File: config.mk
export PLATFORM = ihp-sg13g2
export DESIGN_NAME = uart_msg_framer
export DESIGN_NICKNAME = d
export VERILOG_FILES = /design/src/rtl/msg_pkg.sv /design/src/rtl/msg_timeout_timer.sv /design/src/rtl/uart_msg_framer.sv
export SDC_FILE = /design/constraint.sdc
export NUM_CORES = 1
export LEC_CHECK = 0
export BUFFER_PORTS_ARGS = -buffer_cell sg13g2_buf_4
export CAP_MARGIN = 20
export CORE_ASPECT_RATIO = 0.7
export CORE_MARGIN = 25
export CORE_UTILIZATION = 55
export CTS_CLUSTER_SIZE = 6
export DETAILED_ROUTE_END_ITERATION = 10
export GPL_ROUTABILITY_DRIVEN = 0
export PLACE_DENSITY_LB_ADDON = 0.12
export SLEW_MARGIN = 30
export SYNTH_ARGS = -nofsm -noshare
export SYNTH_HDL_FRONTEND = slang
export SYNTH_SLANG_ARGS = --single-unit
File: constraint.sdc
create_clock -name CLK -period 3.7 [get_ports CLK]
set_input_delay 0.37 -clock CLK [delete_from_list [all_inputs] [get_ports CLK]]
set_output_delay 0.37 -clock CLK [all_outputs]
set_load 0.02 [all_outputs]
File: src/rtl/msg_pkg.sv
// msg_pkg: shared constants and frame-state encoding for the UART message framer
package msg_pkg;
  localparam logic [7:0] SYNC_BYTE     = 8'h7E;
  localparam logic [7:0] CMD_DM_ENABLE = 8'hA8;
  localparam logic [7:0] CMD_DM_SET    = 8'hAC;
  localparam int         BAUD_CYCLES   = 1736;
  typedef enum logic [1:0] {S_IDLE, S_LEN, S_BODY} frame_state_t;
endpackage

File: src/rtl/msg_timeout_timer.sv
// msg_timeout_timer: saturating idle counter that flags a stalled frame
module msg_timeout_timer #(
  parameter int CYCLES = 52080
) (
  input  logic CLK,
  input  logic reset,
  input  logic clr,
  input  logic run,
  output logic expired
);
  localparam int W = $clog2(CYCLES + 1);
  logic [W-1:0] cnt;
  // count idle cycles while running, saturating at CYCLES
  always_ff @(posedge CLK or negedge reset)
    if (!reset) cnt <= '0;
    else if (clr) cnt <= '0;
    else if (run && cnt != W'(CYCLES)) cnt <= cnt + 1'b1;
  // expiry is seen on the edge that completes CYCLES idle cycles, so the error lands exactly CYCLES after the last byte
  assign expired = run && cnt >= W'(CYCLES - 1);
endmodule

File: src/rtl/uart_msg_framer.sv
// uart_msg_framer: assembles SYNC/LEN/body byte frames into parallel command messages
module uart_msg_framer
  import msg_pkg::*;
#(
  parameter int MAX_LEN        = 10,
  parameter int TIMEOUT_CYCLES = 52080
) (
  input  logic                 CLK,
  input  logic                 reset,
  input  logic [7:0]           rx_data,
  input  logic                 rx_valid,
  input  logic                 rx_ferr,
  output logic                 msg_valid,
  output logic [7:0]           msg_cmd,
  output logic [3:0]           msg_len,
  output logic [8*MAX_LEN-1:0] msg_data,
  output logic                 msg_err,
  output logic                 busy
);
  localparam logic [7:0] MAX_B = 8'(MAX_LEN);
  frame_state_t state;
  logic [3:0] len, idx;
  logic [MAX_LEN-1:0][7:0] wbuf, wbuf_nxt;
  logic byte_ok, expired;
  assign byte_ok = rx_valid && !rx_ferr;
  assign busy = state != S_IDLE;
  // working buffer with the incoming body byte merged in, so commit can copy it in the same edge
  always_comb begin
    wbuf_nxt = wbuf;
    for (int j = 0; j < MAX_LEN; j++) if (idx == 4'(j)) wbuf_nxt[j] = rx_data;
  end
  msg_timeout_timer #(.CYCLES(TIMEOUT_CYCLES)) u_timer (
    .CLK     (CLK),
    .reset   (reset),
    .clr     (byte_ok || state == S_IDLE),
    .run     (busy),
    .expired (expired)
  );
  // frame FSM: framing-error beats a byte, a byte beats timer expiry
  always_ff @(posedge CLK or negedge reset)
    if (!reset) begin
      state     <= S_IDLE;
      len       <= '0;
      idx       <= '0;
      wbuf      <= '0;
      msg_valid <= 1'b0;
      msg_err   <= 1'b0;
      msg_cmd   <= '0;
      msg_len   <= '0;
      msg_data  <= '0;
    end else begin
      msg_valid <= 1'b0;
      msg_err   <= 1'b0;
      unique case (state)
        S_IDLE: if (byte_ok && rx_data == SYNC_BYTE) state <= S_LEN;
        S_LEN:
          if (rx_ferr || (expired && !rx_valid)) begin
            msg_err <= 1'b1;
            state   <= S_IDLE;
          end else if (rx_valid) begin
            if (rx_data != 8'd0 && rx_data <= MAX_B) begin
              len   <= rx_data[3:0];
              wbuf  <= '0;
              idx   <= '0;
              state <= S_BODY;
            end else begin
              msg_err <= 1'b1;
              state   <= S_IDLE;
            end
          end
        S_BODY:
          if (rx_ferr || (expired && !rx_valid)) begin
            msg_err <= 1'b1;
            state   <= S_IDLE;
          end else if (rx_valid) begin
            wbuf <= wbuf_nxt;
            idx  <= idx + 4'd1;
            if (idx == len - 4'd1) begin
              msg_valid <= 1'b1;
              msg_cmd   <= wbuf_nxt[0];
              msg_len   <= len;
              msg_data  <= wbuf_nxt;
              state     <= S_IDLE;
            end
          end
        default: state <= S_IDLE;
      endcase
    end
endmodule

==> results.json, run 1 <==
{
  "status": "finished, violations left",
  "violations": "fanout limit",
  "io_buffers": 106,
  "wl_metal3_mm": 16.1,
  "drcViolationCount": 0,
  "layout.nets": 1101,
  "post-route-period-util_pct": 54.0,
  "placed_cell_area_um2": 18200,
  "tritoncts": "done",
  "layout-drive-gt1-share_pct": 15.5,
  "n_fill_cell": 1397,
  "clk_pin_slew_worst_paths_ns": 0.03,
  "die_y_um": 197,
  "core_um2": 30000,
  "power.leakage_uw": 0.795,
  "crit_type": "in2reg",
  "peakVddDrop_v": 0.00601,
  "htreeDepth": 5,
  "final_hold_viol_count": 0,
  "drv_slew": 0,
  "postCtsSetupBuffers": 0,
  "power_frac_seq_pct": 58.0,
  "cts_root_buffer": "buf_8",
  "fmax_ghz": 0.501,
  "dp_hpwl_mm": 26.5,
  "p_int_uw": 4140,
  "clk_latency_ns": 0.37,
  "power_per_cell_area_nw_per_um2": 247,
  "grt_pass1_wl_mm": 53.1,
  "drv_fanout": 1,
  "ys_types": 32,
  "antenna_found_initial": 0,
  "initial_core_util_pct": 56.3,
  "synth_nets": 921,
  "drt_iter0_drc": 423,
  "first_global_vias": 7229,
  "finish.instance_area_um2": 19700,
  "fin_tns_setup_ns": 0,
  "wl_metal2_mm": 17.8,
  "vias": 7073,
  "setup_viol": 0,
  "ioPinCount": 107,
  "ys_warn_count": 1,
  "yosys.area.top_type": "dfrbpq_1",
  "area_delta_synth_final_pct": 16.7,
  "grt.total_usage_pct": 8.91,
  "synth_area_leaders": "dfrbpq_1, mux2_1, nand2_1",
  "syn_area_um2": 16900,
  "routed.top_layer": "Metal5",
  "ys_seq_elements": 192,
  "dieWidth_um": 259,
  "synth_cells": 909,
  "gr-total-overflow": 0,
  "via_per_inst": 6.51,
  "first_pass_iters": 4,
  "drv_cap": 0,
  "diodes": 0,
  "switchingPower_uw": 731,
  "die-area_um2": 51000,
  "post_cts_resize_count": 0,
  "relSlewSlack_pct": 81.2,
  "rows": 38,
  "cts_inserted_buffers": 49,
  "ant_nets": 0,
  "worstHoldPathType": "in2reg",
  "clockBufferDepth": 3,
  "routedWlPerCell_um": 32.0,
  "synth_seq_area_share_pct": 55.7,
  "p_clk_share_pct": 39.2,
  "switching_share_pct": 15.0,
  "tightest_slew_ns": 0.471,
  "setup.worst_path.end_class": "flop",
  "cts.sinks": 192,
  "rrSetupSlack_ns": 1.72,
  "rsz0062_at_grt": "false",
  "crit_path_start_kind": "primary input",
  "p_comb_share_pct": 2.8,
  "wl_metal4_um": 923,
  "crit_arrival_ns": 2.24,
  "cp_max_fo": 8,
  "required_ns": 3.95,
  "synth_top_area_share_pct": 55.7,
  "skew_ns": 0.00532,
  "fin_crit_ns": 2.00,
  "cts_hold_buf": 0,
  "postSynthAreaPerCell_um2": 18.6,
  "nWellTaps": 0,
  "wl_mm": 34.8,
  "grt_start_max_net_pins": 17,
  "final_core_util_pct": 65.7
}
## synthesized netlist by cell type
| cell type | number |
|---|---|
| nand2b_1 | 8 |
| buf_8 | 2 |
| buf_16 | 5 |
| nor2b_1 | 10 |
| nand4_1 | 6 |
| xor2_1 | 8 |
| o21ai_1 | 139 |
| a21o_1 | 10 |
| nand3_1 | 22 |
| dfrbpq_1 | 192 |
| nand3b_1 | 1 |
| nand2_2 | 4 |
| xnor2_1 | 8 |
| buf_2 | 22 |
| buf_1 | 40 |
| or3_1 | 1 |
| or2_1 | 1 |
| nand2_1 | 209 |
| nor4_1 | 3 |
| nor2_2 | 6 |
| and2_1 | 8 |
| a22oi_1 | 4 |
| nor2b_2 | 2 |
| inv_1 | 15 |
| mux2_1 | 112 |
| buf_4 | 18 |
| or4_1 | 2 |
| a221oi_1 | 1 |
| nor2_1 | 34 |
| nor4_2 | 1 |
| a21oi_1 | 13 |
| nor3_1 | 2 |
## per-stage QoR
| step | hold WS (ns) | instances | setup slack, ns | power, µW |
|---|---|---|---|---|
| 2_1_floorplan | 0.266 | 909 | 2.34 | 2920 |
| 3_3_place_gp | 0.277 | 1038 | 1.49 | 2980 |
| 3_5_place_dp | 0.285 | 1038 | 1.39 | 2990 |
| 4_1_cts | 0.165 | 1087 | 1.71 | 4880 |
| 5_1_grt | 0.160 | 1087 | 1.57 | 4980 |
| 6_report | 0.190 | 1087 | 1.70 | 4870 |
## metal layers
layer,global-route usage (%),vias to the layer above
Metal5,0,-
Metal4,0,2
Metal3,14.7,164
Metal2,21.7,3346
Metal1,-,3561
## sequential cells by signal, summed over array words and instances, names as in the netlist
name and count:
idx 4, len 4, msg_cmd 7, msg_data 73, msg_err 1, msg_len 4
msg_valid 1, state 2, u_timer.cnt 16, wbuf 80
## cell usage in the layout (no fill, tap or decap)
master and n:
nor3_1 2, a21o_1 10, or3_1 1, nor4_1 3
or4_1 2, xor2_1 8, nor4_2 1, dfrbpq_1 192
nand4_1 6, buf_1 110, nand2b_1 8, a21oi_1 13
nand3_1 22, nand3b_1 1, xnor2_1 8, nand2_2 4
a22oi_1 4, o21ai_1 139, a221oi_1 1, buf_4 106
nor2b_2 2, and2_1 8, nor2_1 34, nor2_2 6
inv_1 15, mux2_1 112, or2_1 1, buf_16 16
buf_8 33, nor2b_1 10, nand2_1 209
## cell families (layout without fill, tap and decap cells)
group	count (synthesis)	after routing	share of synthesized area, %
simple gates	320	320	15.0
flops	192	192	55.7
buf+inv	102	280	6.56
compound gates	167	167	9.27
mux	112	112	12.0
xor+xnor	16	16	1.38
## layout make-up
type	instances	area (µm²)	area share, %
multi-input cells	615	6360	32.3
flip-flops and latches	192	9410	47.8
repair buffers	216	2340	11.9
clock buffers	49	1500	7.64
inverters	15	81.6	0.415
## path summary, 6_finish.rpt
kind	from	end	cells after the start
min reg2reg	wbuf[34]$_DFFE_PN0P_	wbuf[34]$_DFFE_PN0P_	2
max in group asynchronous	reset	wbuf[5]$_DFFE_PN0P_	5
max reg2reg	idx[3]$_DFFE_PN0P_	msg_data[74]$_DFFE_PN0P_	8
min in group asynchronous	reset	wbuf[23]$_DFFE_PN0P_	1
max	rx_data[3]	wbuf[15]$_DFFE_PN0P_	11
min	rx_data[5]	wbuf[61]$_DFFE_PN0P_	3
## critical path: stages
cell and delay [ns]:
buf_4 0.07, buf_1 0.15, nor2_1 0.07, a221oi_1 0.42, nand3_1 0.32, buf_1 0.20, buf_1 0.16, buf_1 0.16
buf_1 0.17, nand2_1 0.07, o21ai_1 0.07
## power groups by stage
stage	Sequential, µW	Combinational (µW)	Clock [µW]
after CTS	2830	137	1920
after detailed placement	2850	136	0
after global placement	2850	131	0
after floorplan	2850	68.3	0
after global routing	2830	149	2010
final	2830	137	1910
Note: power is estimated with default switching activity, not from simulation.
==> inputs of run 2 (changes only) <==
==> constraint.sdc (replaced) <==
create_clock -name CLK -period 1.9 [get_ports CLK]
set_input_delay 0.19 -clock CLK [delete_from_list [all_inputs] [get_ports CLK]]
set_output_delay 0.19 -clock CLK [all_outputs]
set_load 0.02 [all_outputs]
==> results.json, run 2 (synthesized netlist as in run 1, its figures left out) <==
{
  "tightest_slew_ns": 0.388,
  "final_cells": 1104,
  "htreeDepth": 5,
  "setup.worst_path.end_class": "flop",
  "largest_register_ffs": 80,
  "skew_ns": 0.0216,
  "rows": 38,
  "rsz0062_at_grt": "false",
  "clockBufferDepth": 3,
  "drv_fanout": 1,
  "layout.nets": 1118,
  "drv_cap": 0,
  "antenna_found_initial": 0,
  "first_global_vias": 7271,
  "dieWidth_um": 259,
  "drt_iter0_drc": 366,
  "clk_pin_slew_worst_paths_ns": 0.03,
  "fin_tns_setup_ns": 0,
  "ant_nets": 0,
  "placed_cell_area_um2": 18300,
  "post_cts_resize_count": 0,
  "fin_crit_ns": 1.69,
  "top_regs": "wbuf x80, msg_data x73, u_timer.cnt x16",
  "rrSetupSlack_ns": 0.24,
  "power_per_cell_area_nw_per_um2": 479,
  "grt.total_usage_pct": 9.00,
  "via_per_inst": 6.37,
  "nWellTaps": 0,
  "vias": 7037,
  "io_buffers": 106,
  "grt_start_max_net_pins": 17,
  "regMostFlops": "wbuf",
  "wl_metal3_mm": 16.5,
  "peakVddDrop_v": 0.0145,
  "grt_pass1_wl_mm": 53.3,
  "drv_slew": 0,
  "finish.instance_area_um2": 19900,
  "ioPinCount": 107,
  "area_delta_synth_final_pct": 17.7,
  "gr-total-overflow": 0,
  "layout_common_cells": "nand2_1, dfrbpq_1, o21ai_1",
  "required_ns": 2.14,
  "die-area_um2": 51000,
  "initial_core_util_pct": 56.3,
  "cts_root_buffer": "buf_8",
  "cts.sinks": 192,
  "wl_metal4_um": 808,
  "layout-drive-gt1-share_pct": 15.6,
  "crit_arrival_ns": 1.93,
  "dp_cells": 1051,
  "post-route-period-util_pct": 88.8,
  "layout_commonest_cell": "nand2_1",
  "final_hold_viol_count": 0,
  "first_pass_iters": 5,
  "violations": "fanout limit",
  "drcViolationCount": 0,
  "setup_viol": 0,
  "crit_type": "in2reg",
  "power.leakage_uw": 0.780,
  "die_y_um": 197,
  "core_um2": 30000,
  "wl_mm": 34.9,
  "fmax_ghz": 0.593,
  "relSlewSlack_pct": 84.5,
  "dp_hpwl_mm": 26.6,
  "crit_path_start_kind": "primary input",
  "diodes": 0,
  "cts_inserted_buffers": 49,
  "routedWlPerCell_um": 31.6,
  "wl_metal2_mm": 17.5,
  "clk_latency_ns": 0.38,
  "postCtsSetupBuffers": 0,
  "cp_max_fo": 8,
  "status": "finished, violations left",
  "tritoncts": "done",
  "worstHoldPathType": "in2reg"
}
[run 2: cell types whose count changed in the layout (fill, tap and decap cells not counted)]
cell	previous run	this run
buf_2	0	4
buf_1	110	119
dlygate4sd3_1	0	4
[run 2: worst max-delay path, stage by stage]
cell           delay [ns]
dlygate4sd3_1        0.38
buf_4                0.09
nand2b_1             0.23
nor2_2               0.22
nand3_1              0.20
buf_1                0.23
buf_1                0.21
mux2_1               0.18
[run 2: cell type report]
cell class | instances | area [µm²]
inverters | 15 | 81.6
flip-flops and latches | 192 | 9410
clock buffers | 49 | 1500
fillers | 1401 | 10100
multi-input cells | 615 | 6360
repair buffers | 233 | 2500
[run 2: where the power goes]
group / internal, µW / switching (µW) / total, µW
Sequential: 5490 / 15.2 / 5510
Combinational: 82.9 / 193 / 276
Clock: 2500 / 1220 / 3720
Total: 8070 / 1430 / 9500
[run 2: final timing paths]
path	from	to	depth (start not counted)
max reg2reg	idx[3]$_DFFE_PN0P_	msg_data[65]$_DFFE_PN0P_	7
max	rx_ferr	msg_data[65]$_DFFE_PN0P_	8
min in group asynchronous	reset	wbuf[55]$_DFFE_PN0P_	2
min	rx_data[5]	wbuf[5]$_DFFE_PN0P_	3
max in group asynchronous	reset	msg_cmd[4]$_DFFE_PN0P_	4
min reg2reg	wbuf[4]$_DFFE_PN0P_	wbuf[4]$_DFFE_PN0P_	2
[run 2: timing repair]
item / CTS / global route
hold endpoints to repair: 1 / 3
hold buffers: 1 / 3
setup endpoints to repair: 0 / 0
[run 2: stage by stage]
step | hold WS, ns | util, % | total power, µW | worst slack (ns)
after floorplan | 0.266 | - | 5680 | 0.655
after global placement | 0.278 | 61.0 | 5810 | 0.315
after detailed placement | 0.282 | 61.0 | 5820 | 0.257
after CTS | 0.0212 | 66.0 | 9510 | 0.251
after global routing | 0.0193 | 66.2 | 9720 | 0.0938
final | 0.0852 | 66.2 | 9500 | 0.214
[run 2: metal layers]
metal | GRT usage [%] | share of wire [%]
Metal2 | 21.4 | 50
Metal3 | 15.3 | 47
Metal4 | 0 | 2.3
Metal5 | 0 | 0.097
==> inputs of run 3 (changes only) <==
--- a/config.mk
+++ b/config.mk
@@ -14,7 +14,7 @@
 export DETAILED_ROUTE_END_ITERATION = 10
 export GPL_ROUTABILITY_DRIVEN = 0
 export PLACE_DENSITY_LB_ADDON = 0.12
-export SLEW_MARGIN = 30
+export SLEW_MARGIN = 10
 export SYNTH_ARGS = -nofsm -noshare
 export SYNTH_HDL_FRONTEND = slang
 export SYNTH_SLANG_ARGS = --single-unit
==> constraint.sdc (replaced) <==
create_clock -name CLK -period 2.1 [get_ports CLK]
set_input_delay 0.21 -clock CLK [delete_from_list [all_inputs] [get_ports CLK]]
set_output_delay 0.21 -clock CLK [all_outputs]
set_load 0.02 [all_outputs]
==> results.json, run 3 (synthesized netlist as in run 1, its figures left out) <==
{
  "dp_cells": 1049,
  "clk_pin_slew_worst_paths_ns": 0.03,
  "final_cells": 1098,
  "diodes": 0,
  "first_pass_iters": 4,
  "via_per_inst": 6.42,
  "drv_fanout": 1,
  "cts_root_buffer": "buf_8",
  "ant_nets": 0,
  "grt_start_max_net_pins": 17,
  "tightest_slew_ns": 0.420,
  "seq_area_um2": 9410,
  "gr-total-overflow": 0,
  "power_per_cell_area_nw_per_um2": 434,
  "peakVddDrop_v": 0.0128,
  "post_cts_resize_count": 0,
  "first_global_vias": 7350,
  "layout-drive-gt1-share_pct": 15.4,
  "layout_common_cells": "nand2_1, dfrbpq_1, o21ai_1",
  "clk_latency_ns": 0.37,
  "relSlewSlack_pct": 83.2,
  "p_clk_share_pct": 39.1,
  "drv_slew": 0,
  "initial_core_util_pct": 56.3,
  "drt_iter0_drc": 395,
  "n_fill_cell": 1410,
  "power.leakage_uw": 0.786,
  "switching_share_pct": 15.0,
  "layout_commonest_cell": "nand2_1",
  "rsz0062_at_grt": "false",
  "regMostFlops": "wbuf",
  "vias": 7044,
  "io_buffers": 106,
  "final_hold_viol_count": 0,
  "p_comb_share_pct": 2.9,
  "power_frac_seq_pct": 58.0,
  "crit_path_start_kind": "flop",
  "cp_max_fo": 8,
  "finalWorstSetupSlack_ns": 0.414,
  "hold_slack_ns": 0.0290,
  "area_delta_synth_final_pct": 17.2,
  "routedWlPerCell_um": 31.6,
  "setup_viol": 0,
  "largest_register_ffs": 80,
  "drv_cap": 0,
  "top_regs": "wbuf x80, msg_data x73, u_timer.cnt x16",
  "skew_ns": 0.00545,
  "cts.sinks": 192,
  "core_um2": 30000,
  "crit_arrival_ns": 1.94,
  "drcViolationCount": 0,
  "dp_hpwl_mm": 26.3,
  "wl_mm": 34.7,
  "clockBufferDepth": 3,
  "status": "finished, violations left",
  "nWellTaps": 0,
  "cts_hold_buf": 0,
  "worstHoldPathType": "in2reg",
  "antenna_found_initial": 0,
  "postCtsSetupBuffers": 0,
  "fin_crit_ns": 1.69,
  "setup.worst_path.end_class": "flop",
  "fin_tns_setup_ns": 0,
  "dieWidth_um": 259,
  "layout.nets": 1112,
  "multi_input_area_um2": 6360,
  "switchingPower_uw": 1290,
  "grt.total_usage_pct": 8.97,
  "grt_pass1_wl_mm": 53.2,
  "violations": "fanout limit",
  "htreeDepth": 5,
  "crit_type": "reg2reg",
  "rows": 38,
  "ioPinCount": 107,
  "cts_inserted_buffers": 49,
  "die-area_um2": 51000,
  "tritoncts": "done",
  "p_int_uw": 7300,
  "fmax_ghz": 0.593,
  "required_ns": 2.35,
  "post-route-period-util_pct": 80.3,
  "pre_cts_ws_ns": 0.418,
  "die_y_um": 197
}
[run 3: path summary, 6_finish.rpt]
| check | to | startpoint | cells past startpoint | slack [ns] |
|---|---|---|---|---|
| max | msg_cmd[6]$_DFFE_PN0P_ | idx[3]$_DFFE_PN0P_ | 8 | 0.41 |
| min | state[1]$_DFFE_PN0P_ | rx_valid | 3 | 0.03 |
| max reg2reg | msg_cmd[6]$_DFFE_PN0P_ | idx[3]$_DFFE_PN0P_ | 8 | 0.41 |
| min reg2reg | wbuf[7]$_DFFE_PN0P_ | wbuf[7]$_DFFE_PN0P_ | 2 | 0.29 |
| max in group asynchronous | len[2]$_DFFE_PN0P_ | reset | 4 | 1.28 |
| min in group asynchronous | wbuf[31]$_DFFE_PN0P_ | reset | 1 | 0.06 |
[run 3: power groups by stage]
stage               combinational (µW)  sequential, µW  clock [µW]
CTS                                244            4980        3380
finish                             245            4980        3360
global placement                   238            5020           0
global route                       267            4980        3520
floorplan                          120            5020           0
detailed placement                 243            5020           0
[run 3: layout make-up]
| class | instances | share of cell area (%) |
|---|---|---|
| Multi-Input combinational cell | 615 | 32.2 |
| Timing Repair Buffer | 227 | 12.2 |
| Sequential cell | 192 | 47.6 |
| Clock buffer | 49 | 7.61 |
| Inverter | 15 | 0.413 |
[run 3: metal layers]
metal	track usage (%)	up-vias	wire, µm
Metal5	0	-	4
Metal4	0.144	2	664
Metal3	15.6	131	16800
Metal2	20.6	3339	17200
Metal1	-	3572	-
[run 3: worst max-delay path, cell delays in order, from the launching register on]
cell,delay (ns)
dfrbpq_1,0.25
xnor2_1,0.14
mux2_1,0.19
o21ai_1,0.11
nand3_1,0.12
buf_1,0.16
buf_1,0.21
buf_1,0.21
mux2_1,0.18
[run 3: stage by stage]
step                total power (µW)  utilization (%)  area (µm²)
floorplan                       5140                -       16900
global placement                5260             60.9       18300
detailed placement              5270             60.9       18300
CTS                             8600             65.9       19800
global route                    8770             65.9       19800
finish                          8590             65.9       19800
